**src/rtl/mips_pkg.sv**
```systemverilog
// Shared definitions for the multicycle MIPS control unit.
// Holds the main FSM state encoding and the primary opcode constants.
package mips_pkg;

  typedef enum logic [3:0] {
    FETCH   = 4'd0,
    DECODE  = 4'd1,
    MEMADR  = 4'd2,
    MEMRD   = 4'd3,
    MEMWB   = 4'd4,
    MEMWR   = 4'd5,
    EXECUTE = 4'd6,
    ALUWB   = 4'd7,
    BRANCH  = 4'd8,
    ADDIEX  = 4'd9,
    ADDIWB  = 4'd10,
    JUMP    = 4'd11
  } state_t;

  localparam logic [5:0] OP_RTYPE = 6'b000000;
  localparam logic [5:0] OP_LW    = 6'b100011;
  localparam logic [5:0] OP_SW    = 6'b101011;
  localparam logic [5:0] OP_BEQ   = 6'b000100;
  localparam logic [5:0] OP_ADDI  = 6'b001000;
  localparam logic [5:0] OP_J     = 6'b000010;

endpackage

```
**src/rtl/main_controller.sv**
```systemverilog
// Moore FSM sequencing the multicycle MIPS datapath; the state code is
// the registered output, decoded into enables/selects further downstream.
module main_controller
  import mips_pkg::*;
(
  input  logic       clock,
  input  logic       reset,
  input  logic [5:0] opcode,
  output logic [3:0] state
);

  state_t state_r;
  state_t next_s;

  // Next-state selection; opcode only matters in DECODE and MEMADR.
  always_comb begin
    next_s = FETCH;
    case (state_r)
      FETCH: next_s = DECODE;
      DECODE: begin
        case (opcode)
          OP_LW, OP_SW: next_s = MEMADR;
          OP_RTYPE:     next_s = EXECUTE;
          OP_BEQ:       next_s = BRANCH;
          OP_ADDI:      next_s = ADDIEX;
          OP_J:         next_s = JUMP;
          default:      next_s = FETCH;
        endcase
      end
      MEMADR: begin
        if (opcode == OP_LW) begin
          next_s = MEMRD;
        end else if (opcode == OP_SW) begin
          next_s = MEMWR;
        end else begin
          next_s = FETCH;
        end
      end
      MEMRD:   next_s = MEMWB;
      EXECUTE: next_s = ALUWB;
      ADDIEX:  next_s = ADDIWB;
      // Terminal states and the unused codes 12..15 all return to FETCH.
      default: next_s = FETCH;
    endcase
  end

  // State register with asynchronous active-low reset to FETCH.
  always_ff @(posedge clock or negedge reset) begin
    if (!reset) begin
      state_r <= FETCH;
    end else begin
      state_r <= next_s;
    end
  end

  assign state = state_r;

endmodule

```
**config.mk**
```make
export PLATFORM = ihp-sg13g2
export DESIGN_NAME = main_controller
export DESIGN_NICKNAME = d
export VERILOG_FILES = /design/src/rtl/mips_pkg.sv /design/src/rtl/main_controller.sv
export SDC_FILE = /design/constraint.sdc
export NUM_CORES = 1
export LEC_CHECK = 0
export CAP_MARGIN = 20
export CELL_PAD_IN_SITES_DETAIL_PLACEMENT = 1
export CELL_PAD_IN_SITES_GLOBAL_PLACEMENT = 2
export CORE_AREA = 35 35 98 101
export CTS_BUF_LIST = sg13g2_buf_8
export DETAILED_ROUTE_END_ITERATION = 10
export DIE_AREA = 0 0 133 136
export DONT_BUFFER_PORTS = 1
export PLACE_DENSITY = 0.37
export SETUP_SLACK_MARGIN = 0.05
export SYNTH_ARGS = -nofsm -noshare
export SYNTH_HDL_FRONTEND = slang
export SYNTH_SLANG_ARGS = --single-unit
```
**constraint.sdc**
```tcl
create_clock -name clock -period 2.14 [get_ports clock]
set_input_delay 0.107 -clock clock [delete_from_list [all_inputs] [get_ports clock]]
set_output_delay 0.107 -clock clock [all_outputs]
set_load 0.05 [all_outputs]
```
# Word level (Yosys, flattened, before mapping)
# Index checks and enable logic that the tools add are counted.
# word_totals
reg_bits,4
word_cells,18
# classes
n_eq_ne,10
muxes,4
reduce_logical,3
# op_table
operator,count
4-bit case mux with 6 select lines,1
4-bit case mux with 5 select lines,1
6-bit equality test (second input constant),2
4-bit by 2-bit equality test with 1-bit output (second input constant),2
6-bit by 2-bit equality test with 1-bit output (second input constant),1
6-bit by 3-bit equality test with 1-bit output (second input constant),1
6-bit by 4-bit equality test with 1-bit output (second input constant),1
6-bit zero test,1
3-bit 2-to-1 mux,2
4-bit by 1-bit equality test with 1-bit output (second input constant),1
4-bit by 3-bit equality test with 1-bit output (second input constant),1
4-bit equality test (second input constant),1
4-bit zero test,1
2-bit OR reduction,1

# Logic depth before layout (Yosys ltp)
# Gate-level depths: netlist of run 1.
# depth
ltp_word,4
ltp_mapped,4
ltp_nobuf,4

# Least setup slack after synthesis of run 1
# Ideal clock, no wire load.
# synth_timing
kind,register to register
startpoint,"register state_r[0], in the netlist state[0]"
endpoint,"register state_r[2], in the netlist state[2]"
setup_ps,127
arrival_ps,777
required_time_ps,2013
path_slack_ps,1236
stages_incl_launch_ff,5
synth_period_minus_slack_ps,904
path_cell_list,dfrbpq_1 > inv_1 > nor3_1 > nand4_1 > o21ai_1
# synth_via
elab_chain_len,2
# synth_lines
item,line,rtl
"start, declared",main_controller.sv:12,state_t state_r;
"start signal, assigned",main_controller.sv:52,state_r <= next_s;
"4-bit equality test, or another cell as far along",main_controller.sv:18,case (state_r)
4-bit case mux with 6 select lines *,main_controller.sv:18,
named net next_s[2],main_controller.sv:13,state_t next_s;
# The timed path passes the listed nets; every way through them passes the cells marked *.

# Worst setup path in the final report of run 1
# Ends and elaborated chain as after synthesis.

==> results of run 1 <==
==> per-layer routing <==
| layer | up-vias | global-route usage [%] | routed length [um] |
|---|---|---|---|
| Metal1 | 131 | - | - |
| Metal3 | 2 | 1.78 | 711 |
| Metal2 | 122 | 2.61 | 711 |
| Metal5 | - | 0 | 0 |
| Metal4 | 0 | 0 | 4 |
==> power by group <==
| group | internal [W] | switching (W) | total [W] |
|---|---|---|---|
| Clock | 0.000102 | 0.0000258 | 0.000128 |
| Sequential | 0.000123 | 0.0000415 | 0.000164 |
| Combinational | 0.0000226 | 0.0000219 | 0.0000445 |
==> per-stage QoR <==
step	power, W	hold WS (ns)	util, %	area, um^2
floorplan	0.000196	0.204	-	506
global placement	0.000211	0.207	13.3	506
detailed placement	0.000213	0.207	13.3	506
CTS	0.000342	0.0851	15.2	577
global route	0.000351	0.0836	15.2	577
finish	0.000337	0.0857	15.2	577
==> final timing paths <==
check                      slack (ns)                from                  to  depth (start not counted)
max                              1.09  state[0]$_DFF_PN0_  state[2]$_DFF_PN0_                          4
max reg2reg                      1.09  state[0]$_DFF_PN0_  state[2]$_DFF_PN0_                          4
max in group asynchronous        2.03               reset  state[2]$_DFF_PN0_                          0
min reg2reg                      0.49  state[3]$_DFF_PN0_  state[3]$_DFF_PN0_                          2
min in group clock               0.15           opcode[1]  state[2]$_DFF_PN0_                          3
min                              0.09               reset  state[1]$_DFF_PN0_                          0
==> area by class of cell <==
| cell class | instances | share of cell area, % |
|---|---|---|
| Clock buffer | 3 | 12.3 |
| Inverter | 3 | 2.83 |
| Multi-Input combinational cell | 27 | 50.9 |
| Sequential cell | 4 | 34.0 |
==> cell usage after synthesis (all sizes together) <==
library cell and n:
a221oi 1, nor2b 2, dfrbpq 4, nand3 1, nand3b 1, nor3 3
a21oi 3, o21ai 4, mux2 1, inv 3, nand2b 2, and4 1
nor2 3, xor2 3, nand4 2
==> kinds of logic after synthesis <==
| logic type | after synthesis | share of synthesized area [%] |
|---|---|---|
| XOR/XNOR | 3 | 8.60 |
| buffers and inverters | 3 | 3.23 |
| flip-flops | 4 | 38.7 |
| AO/OA/AOI/OAI | 8 | 15.4 |
| multiplexers | 1 | 3.58 |
| AND/OR/NAND/NOR | 15 | 30.5 |
==> flow_metrics.py, run 1 <==
metrics = {
    "outcome": {
        "outcome": "completed",
    },
    "clocking": {
        "cts_tree": "built",
        "cts_resized": 0,
        "root_buffer": "buf_8",
        "cts-htree-levels": 1,
        "postCtsSetupBuffers": 0,
        "clk_latency_ns": 0.12,
        "hold_buffers": 0,
        "clkTransAtPathRegs_ns": 0.02,
        "clock-sinks": 4,
        "clock_path_buffers": 2,
        "cts_buffers": 3,
    },
    "timing": {
        "worst_slack_ns": 1.09,
        "drv_slew": 0,
        "fmax_mhz": 955,
        "maxSlewHeadroom_pct": 86.2,
        "fin_setup_tns_ns": 0,
        "finalSetupViolCount": 0,
        "worstMarginPinSlew_ns": 0.347,
        "fin_worst_skew_ns": 0.000515,
        "finalHoldViolations": 0,
        "min_period_ns": 1.05,
        "rsz0062_at_grt": "false",
        "fin_crit_sh_pct": 49.0,
        "drv_fanout": 0,
    },
    "placement": {
        "gp_congestion": 0.486,
        "port-buffer-count": 0,
        "post-place-ws_ns": 1.07,
        "dp_cells": 34,
        "hpwl_um": 1240,
    },
    "worst_setup_path": {
        "crit_type": "flip-flop to flip-flop",
        "cp_top_family": "flip-flops",
        "crit_slowest_cell": "dfrbpq_1",
        "cp_num_buf_inv": 1,
        "cp.required_ns": 2.12,
        "worstPathArrival_ns": 1.03,
        "worst-path-max-fanout": 5,
        "crit_path_end_kind": "flip-flop",
        "cp-start-kind": "flip-flop",
        "slowest_delay_ns": 0.36,
        "path_cells": "inv_1 > nor3_1 > nand4_1 > o21ai_1",
    },
    "die": {
        "dieArea_mm2": 0.0181,
        "rows": 16,
        "start_util_pct": 13.3,
        "num_io_pins": 12,
        "nWellTaps": 0,
        "die_x_um": 133,
        "core-area_mm2": 0.00380,
        "die_h_um": 136,
    },
    "grt": {
        "antenna_found_initial": 0,
        "grt_pass1_wl_um": 1920,
        "grtUsageTotal_pct": 1.07,
        "first_global_vias": 272,
        "grt-ovfl-total": 0,
        "grt_start_max_net_pins": 8,
    },
    "yosys": {
        "ys_ff_latch": 4,
        "syn_area_um2": 506,
        "synth_area_leaders": "dfrbpq_1 39%, xor2_1 8.6%, o21ai_1 7.2%",
        "synth_cells": 34,
        "ys_warn_count": 1,
        "yosysSeqAreaShare_pct": 38.7,
        "yosysTopAreaCellShare_pct": 38.7,
        "syn_nets": 42,
        "synth.distinct_cells": 17,
        "synth.avg_cell_area_um2": 14.9,
        "yosysTopAreaCell": "dfrbpq_1",
    },
    "finish": {
        "syn_to_final_growth_pct": 14.0,
        "fin_cells": 37,
        "antennaDiodeCount": 0,
        "drive_gt1_share_pct": 13.5,
        "nets": 47,
        "register_area_um2": 196,
        "layout_common_cells": "4 x o21ai_1, 4 x dfrbpq_1",
        "largest_reg_flops": 4,
        "multi_input_comb_area_um2": 294,
        "nFillCells": 298,
    },
    "worst_hold_path": {
        "min_path_type": "input pin to async pin",
    },
    "routing": {
        "drc": 0,
        "drtAntennaViolNets": 0,
        "wire_per_inst_um": 38.6,
        "drt_iter0_drc": 2,
        "via_per_inst": 6.89,
        "vias": 255,
        "first_pass_iters": 2,
        "wirelength_um": 1430,
    },
    "power": {
        "cellLeakagePower_nw": 199,
        "ir_worst_vdd_v": 0.000349,
        "power_density_mw_per_mm2": 584,
    },
    "job": {
        "cap_violations": 0,
    },
}
Power figures use the tool's default switching activity.
==> inputs of run 2 (changes only) <==
- clock period: 2.14 -> 1.09 ns (I/O delays scaled with it)
==> run 2 against run 1 <==
  * Clock-buffer cell count stayed put
  * Critical path type unchanged
  * Fmax is 26% higher
  * Setup slack worse by 0.83 ns
  * Critical endpoint unchanged
  * Power is 100% higher
  * Global-route usage is 0.13 points higher
  * Non-clock buffer count is 4 higher
  * Sequential cell count stayed put
  * Routed wire length is 0.21% higher
  * Largest power group unchanged
  * Worst hold slack worse by 0.052 ns
==> flow_metrics.py, run 2 (synthesis results as in run 1) <==
metrics = {
    "outcome": {
        "outcome": "completed",
    },
    "timing": {
        "fin_worst_skew_ns": 0.000320,
        "whs_ns": 0.0333,
        "worst_slack_ns": 0.259,
        "drv_slew": 0,
        "finalSetupViolCount": 0,
        "rsz0062_at_grt": "false",
        "fmax_mhz": 1200,
        "maxSlewHeadroom_pct": 90.6,
        "worstMarginPinSlew_ns": 0.236,
        "finalHoldViolations": 0,
        "fin_setup_tns_ns": 0,
        "fin_crit_sh_pct": 76.2,
        "min_period_ns": 0.831,
        "drv_fanout": 0,
    },
    "worst_setup_path": {
        "cp.required_ns": 1.08,
        "r2r_end": "state[2]$_DFF_PN0_",
        "worstPathArrival_ns": 0.82,
        "crit_path_end_kind": "flip-flop",
        "crit_start": "state[0]$_DFF_PN0_",
        "regToRegStartpoint": "state[0]$_DFF_PN0_",
        "crit_slowest_cell": "dfrbpq_1",
        "rrSetupSlack_ns": 0.26,
        "cp_num_buf_inv": 1,
        "slowest_delay_ns": 0.22,
        "cp_top_family": "simple AND/OR/NAND/NOR gates",
        "path_cells": "inv_1 > nor3_1 > nand4_1 > o21ai_1",
        "cp-start-kind": "flip-flop",
        "worst-path-max-fanout": 5,
        "crit_type": "flip-flop to flip-flop",
        "r2r_cells": 4,
    },
    "routing": {
        "wirelength_um": 1430,
        "routed.top_layer": "Metal3",
        "vias": 263,
        "drt_iter0_drc": 7,
        "wire_per_inst_um": 34.9,
        "drt-metal2-wl_um": 731,
        "via_per_inst": 6.41,
        "first_pass_iters": 2,
        "wl_metal4_um": 0,
        "drc": 0,
        "wl_metal3_um": 698,
        "drtAntennaViolNets": 0,
    },
    "finish": {
        "multi_input_comb_area_um2": 294,
        "nets": 51,
        "register_area_um2": 196,
        "antennaDiodeCount": 0,
        "nFillCells": 302,
        "largest_reg_flops": 4,
        "drive_gt1_share_pct": 12.2,
        "layout_common_cells": "4 x o21ai_1, 4 x buf_1, 4 x dfrbpq_1",
        "syn_to_final_growth_pct": 19.7,
    },
    "placement": {
        "hpwl_um": 1250,
        "post-place-ws_ns": 0.237,
        "port-buffer-count": 0,
        "gp_congestion": 0.485,
    },
    "clocking": {
        "clock-sinks": 4,
        "cts_resized": 0,
        "cts-htree-levels": 1,
        "cts_tree": "built",
        "hold_buffers": 0,
        "clock_path_buffers": 2,
        "clk_latency_ns": 0.12,
        "cts_buffers": 3,
        "clkTransAtPathRegs_ns": 0.02,
        "root_buffer": "buf_8",
        "postCtsSetupBuffers": 0,
    },
    "job": {
        "cap_violations": 0,
    },
    "die": {
        "nWellTaps": 0,
        "rows": 16,
        "core-area_mm2": 0.00380,
        "num_io_pins": 12,
        "die_x_um": 133,
        "die_h_um": 136,
        "dieArea_mm2": 0.0181,
        "start_util_pct": 13.3,
    },
    "grt": {
        "grtUsageTotal_pct": 1.20,
        "first_global_vias": 290,
        "grt_pass1_wl_um": 2130,
        "grt-ovfl-total": 0,
        "grt_start_max_net_pins": 8,
        "antenna_found_initial": 0,
    },
    "power": {
        "switching_share_pct": 26.5,
        "seqPwrFrac_pct": 39.7,
        "p_switching_w": 0.000179,
        "clockPowerShare_pct": 37.4,
        "combPwrFrac_pct": 22.9,
        "power.internal_w": 0.000495,
        "ir_worst_vdd_v": 0.00218,
        "cellLeakagePower_nw": 198,
        "power_density_mw_per_mm2": 1110,
    },
    "worst_hold_path": {
        "min_path_type": "input pin to async pin",
    },
}
==> run 2: cell count changes in the layout (fill, tap and decap cells not counted) <==
cell	previous run	this run
buf_1	0	4
==> run 2: layer usage <==
| layer | global-route usage [%] | up-vias |
|---|---|---|
| Metal1 | - | 142 |
| Metal2 | 2.99 | 121 |
| Metal3 | 1.93 | 0 |
| Metal4 | 0 | 0 |
| Metal5 | 0 | - |
==> run 2: layout make-up <==
type,instances,share of cell area [%]
clock buffers,3,11.7
inverters,3,2.69
repair buffers,4,4.79
multi-input cells,27,48.5
flip-flops and latches,4,32.3
==> run 2: how the worst max path moves through the flow <==
stage / endpoint / slack (ns) / cells after the start
floorplan: state[2]$_DFF_PN0_ / 0.19 / 4
global placement: state[2]$_DFF_PN0_ / 0.29 / 4
detailed placement: state[2]$_DFF_PN0_ / 0.24 / 4
CTS: state[2]$_DFF_PN0_ / 0.23 / 4
global route: state[2]$_DFF_PN0_ / 0.1 / 4
finish: state[2]$_DFF_PN0_ / 0.26 / 4
==> run 2: stage by stage <==
stage               utilization, %  power (W)  cells  cell area, um^2
floorplan                        -   0.000386     34              506
global placement              14.1   0.000429     38              535
detailed placement            14.1   0.000428     38              535
CTS                           15.9   0.000684     41              606
global route                  15.9   0.000711     41              606
finish                        15.9   0.000674     41              606
==> run 2: power groups by stage <==
stage | logic [W] | registers (W) | clock network [W]
2_1_floorplan | 0.0000742 | 0.000312 | 0
3_3_place_gp | 0.000161 | 0.000268 | 0
3_5_place_dp | 0.000157 | 0.000271 | 0
4_1_cts | 0.000158 | 0.000270 | 0.000257
5_1_grt | 0.000170 | 0.000274 | 0.000267
6_report | 0.000154 | 0.000268 | 0.000252
==> inputs of run 3 (changes only) <==
- clock period: 1.09 -> 0.8 ns (I/O delays scaled with it)
==> run 3 against run 2 <==
  * Non-clock buffer count up 4
  * Final cell count up 9.8%
  * Critical path depth grew 1
  * Largest power group unchanged
  * Clock-buffer cell count did not move
  * Highest routed layer unchanged
==> flow_metrics.py, run 3 (synthesis results as in run 1) <==
metrics = {
    "worst_setup_path": {
        "rrSetupSlack_ns": 0.09,
        "cp.required_ns": 0.80,
        "crit_type": "flip-flop to flip-flop",
        "r2r_end": "state[1]$_DFF_PN0_",
        "regToRegStartpoint": "state[0]$_DFF_PN0_",
        "path_cells": "inv_2 > nor3_2 > buf_2 > o21ai_1 > nand3_1",
        "crit_path_end_kind": "flip-flop",
        "r2r_cells": 5,
        "worst-path-max-fanout": 5,
        "cp-start-kind": "flip-flop",
        "crit_slowest_cell": "dfrbpq_2",
        "slowest_delay_ns": 0.20,
        "worstPathArrival_ns": 0.70,
    },
    "clocking": {
        "clock_path_buffers": 2,
        "cts_buffers": 3,
        "clock-sinks": 4,
        "cts_tree": "built",
        "clkTransAtPathRegs_ns": 0.02,
        "root_buffer": "buf_8",
        "clk_latency_ns": 0.12,
        "hold_buffers": 0,
        "cts-htree-levels": 1,
    },
    "finish": {
        "nFillCells": 300,
        "fin_cells": 45,
        "syn_to_final_growth_pct": 29.0,
        "register_area_um2": 203,
        "antennaDiodeCount": 0,
        "nets": 55,
        "final_common_cell": "buf_1",
        "final_cell_area_um2": 653,
        "multi_input_comb_area_um2": 301,
        "largest_reg_flops": 4,
        "drive_gt1_share_pct": 26.7,
        "layout_common_cells": "7 x buf_1, 4 x o21ai_1, 4 x dfrbpq_2",
    },
    "power": {
        "ir_worst_vdd_v": 0.00128,
        "cellLeakagePower_nw": 195,
        "power_density_mw_per_mm2": 1510,
    },
    "timing": {
        "rsz0062_at_grt": "false",
        "fmax_mhz": 1420,
        "maxSlewHeadroom_pct": 90.9,
        "fin_crit_sh_pct": 88.3,
        "worstMarginPinSlew_ns": 0.227,
        "drv_slew": 0,
        "finalSetupViolCount": 0,
        "drv_fanout": 0,
        "whs_ns": 0.0198,
        "finalHoldViolations": 0,
        "fin_worst_skew_ns": 0.000192,
        "fin_setup_tns_ns": 0,
        "min_period_ns": 0.707,
    },
    "routing": {
        "drc": 0,
        "wire_per_inst_um": 31.8,
        "drt_iter0_drc": 6,
        "vias": 275,
        "wirelength_um": 1430,
        "first_pass_iters": 2,
        "via_per_inst": 6.11,
        "drtAntennaViolNets": 0,
    },
    "placement": {
        "dp_cells": 38,
        "dpl_cell_area_um2": 550,
        "gp_congestion": 0.485,
        "port-buffer-count": 0,
        "hpwl_um": 1240,
    },
    "grt": {
        "grt_start_max_net_pins": 8,
        "antenna_found_initial": 0,
        "grt_pass1_wl_um": 2010,
        "grtUsageTotal_pct": 1.08,
        "grt-ovfl-total": 0,
        "first_global_vias": 289,
    },
    "die": {
        "num_io_pins": 12,
        "start_util_pct": 13.3,
        "die_h_um": 136,
        "die_x_um": 133,
        "core-area_mm2": 0.00380,
        "nWellTaps": 0,
        "dieArea_mm2": 0.0181,
        "rows": 16,
    },
    "worst_hold_path": {
        "min_path_type": "input pin to async pin",
    },
    "job": {
        "cap_violations": 0,
    },
    "outcome": {
        "outcome": "completed",
    },
}
-- run 3: final cells by class --
type	instances	share of cell area [%]
inverters	3	2.78
multi-input cells	27	46.1
flip-flops and latches	4	31.1
repair buffers	8	9.17
clock buffers	3	10.8
-- run 3: metrics by stage --
step	setup slack [ns]	power (W)	utilization, %
finish	0.0933	0.000989	17.2
global route	0.0350	0.00104	17.2
CTS	0.0503	0.000952	16.3
detailed placement	0.0530	0.000607	14.5
global placement	0.102	0.000607	14.5
floorplan	0.0665	0.000541	-
-- run 3: worst max path at each step --
stage                  startpoint                 end  slack (ns)  cells past startpoint
2_1_floorplan  state[0]$_DFF_PN0_  state[2]$_DFF_PN0_        0.07                      4
3_3_place_gp   state[0]$_DFF_PN0_  state[2]$_DFF_PN0_        0.10                      4
3_5_place_dp   state[0]$_DFF_PN0_  state[2]$_DFF_PN0_        0.05                      4
4_1_cts        state[0]$_DFF_PN0_  state[2]$_DFF_PN0_        0.05                      4
5_1_grt        state[0]$_DFF_PN0_  state[1]$_DFF_PN0_        0.04                      5
6_report       state[0]$_DFF_PN0_  state[1]$_DFF_PN0_        0.09                      5
-- run 3: layer usage --
metal,track usage (%),vias to the layer above,routed length (um)
Metal5,0,-,0
Metal4,0,0,0
Metal3,2.03,0,737
Metal2,2.31,128,695
Metal1,-,147,-
-- run 3: what timing repair did --
action / 4_1_cts / 5_1_grt
endpoints found under the hold margin: 0 / 0
endpoints found under the setup margin: 0 / 1
setup buffers: 0 / 4
resized for setup: 0 / 2
-- run 3: worst max-delay path: cells and delay by family (launching register included) --
family | cells | cell delay, ns
AOI/OAI and AO/OA | 1 | 0.07
and+or+nand+nor | 2 | 0.17
buffers and inverters | 2 | 0.16
DFF | 1 | 0.20
-- run 3: power by group --
group	internal, W	switching (W)
combinational	0.000115	0.000161
sequential	0.000337	0.0000362
clock	0.000274	0.0000661
total	0.000726	0.000263
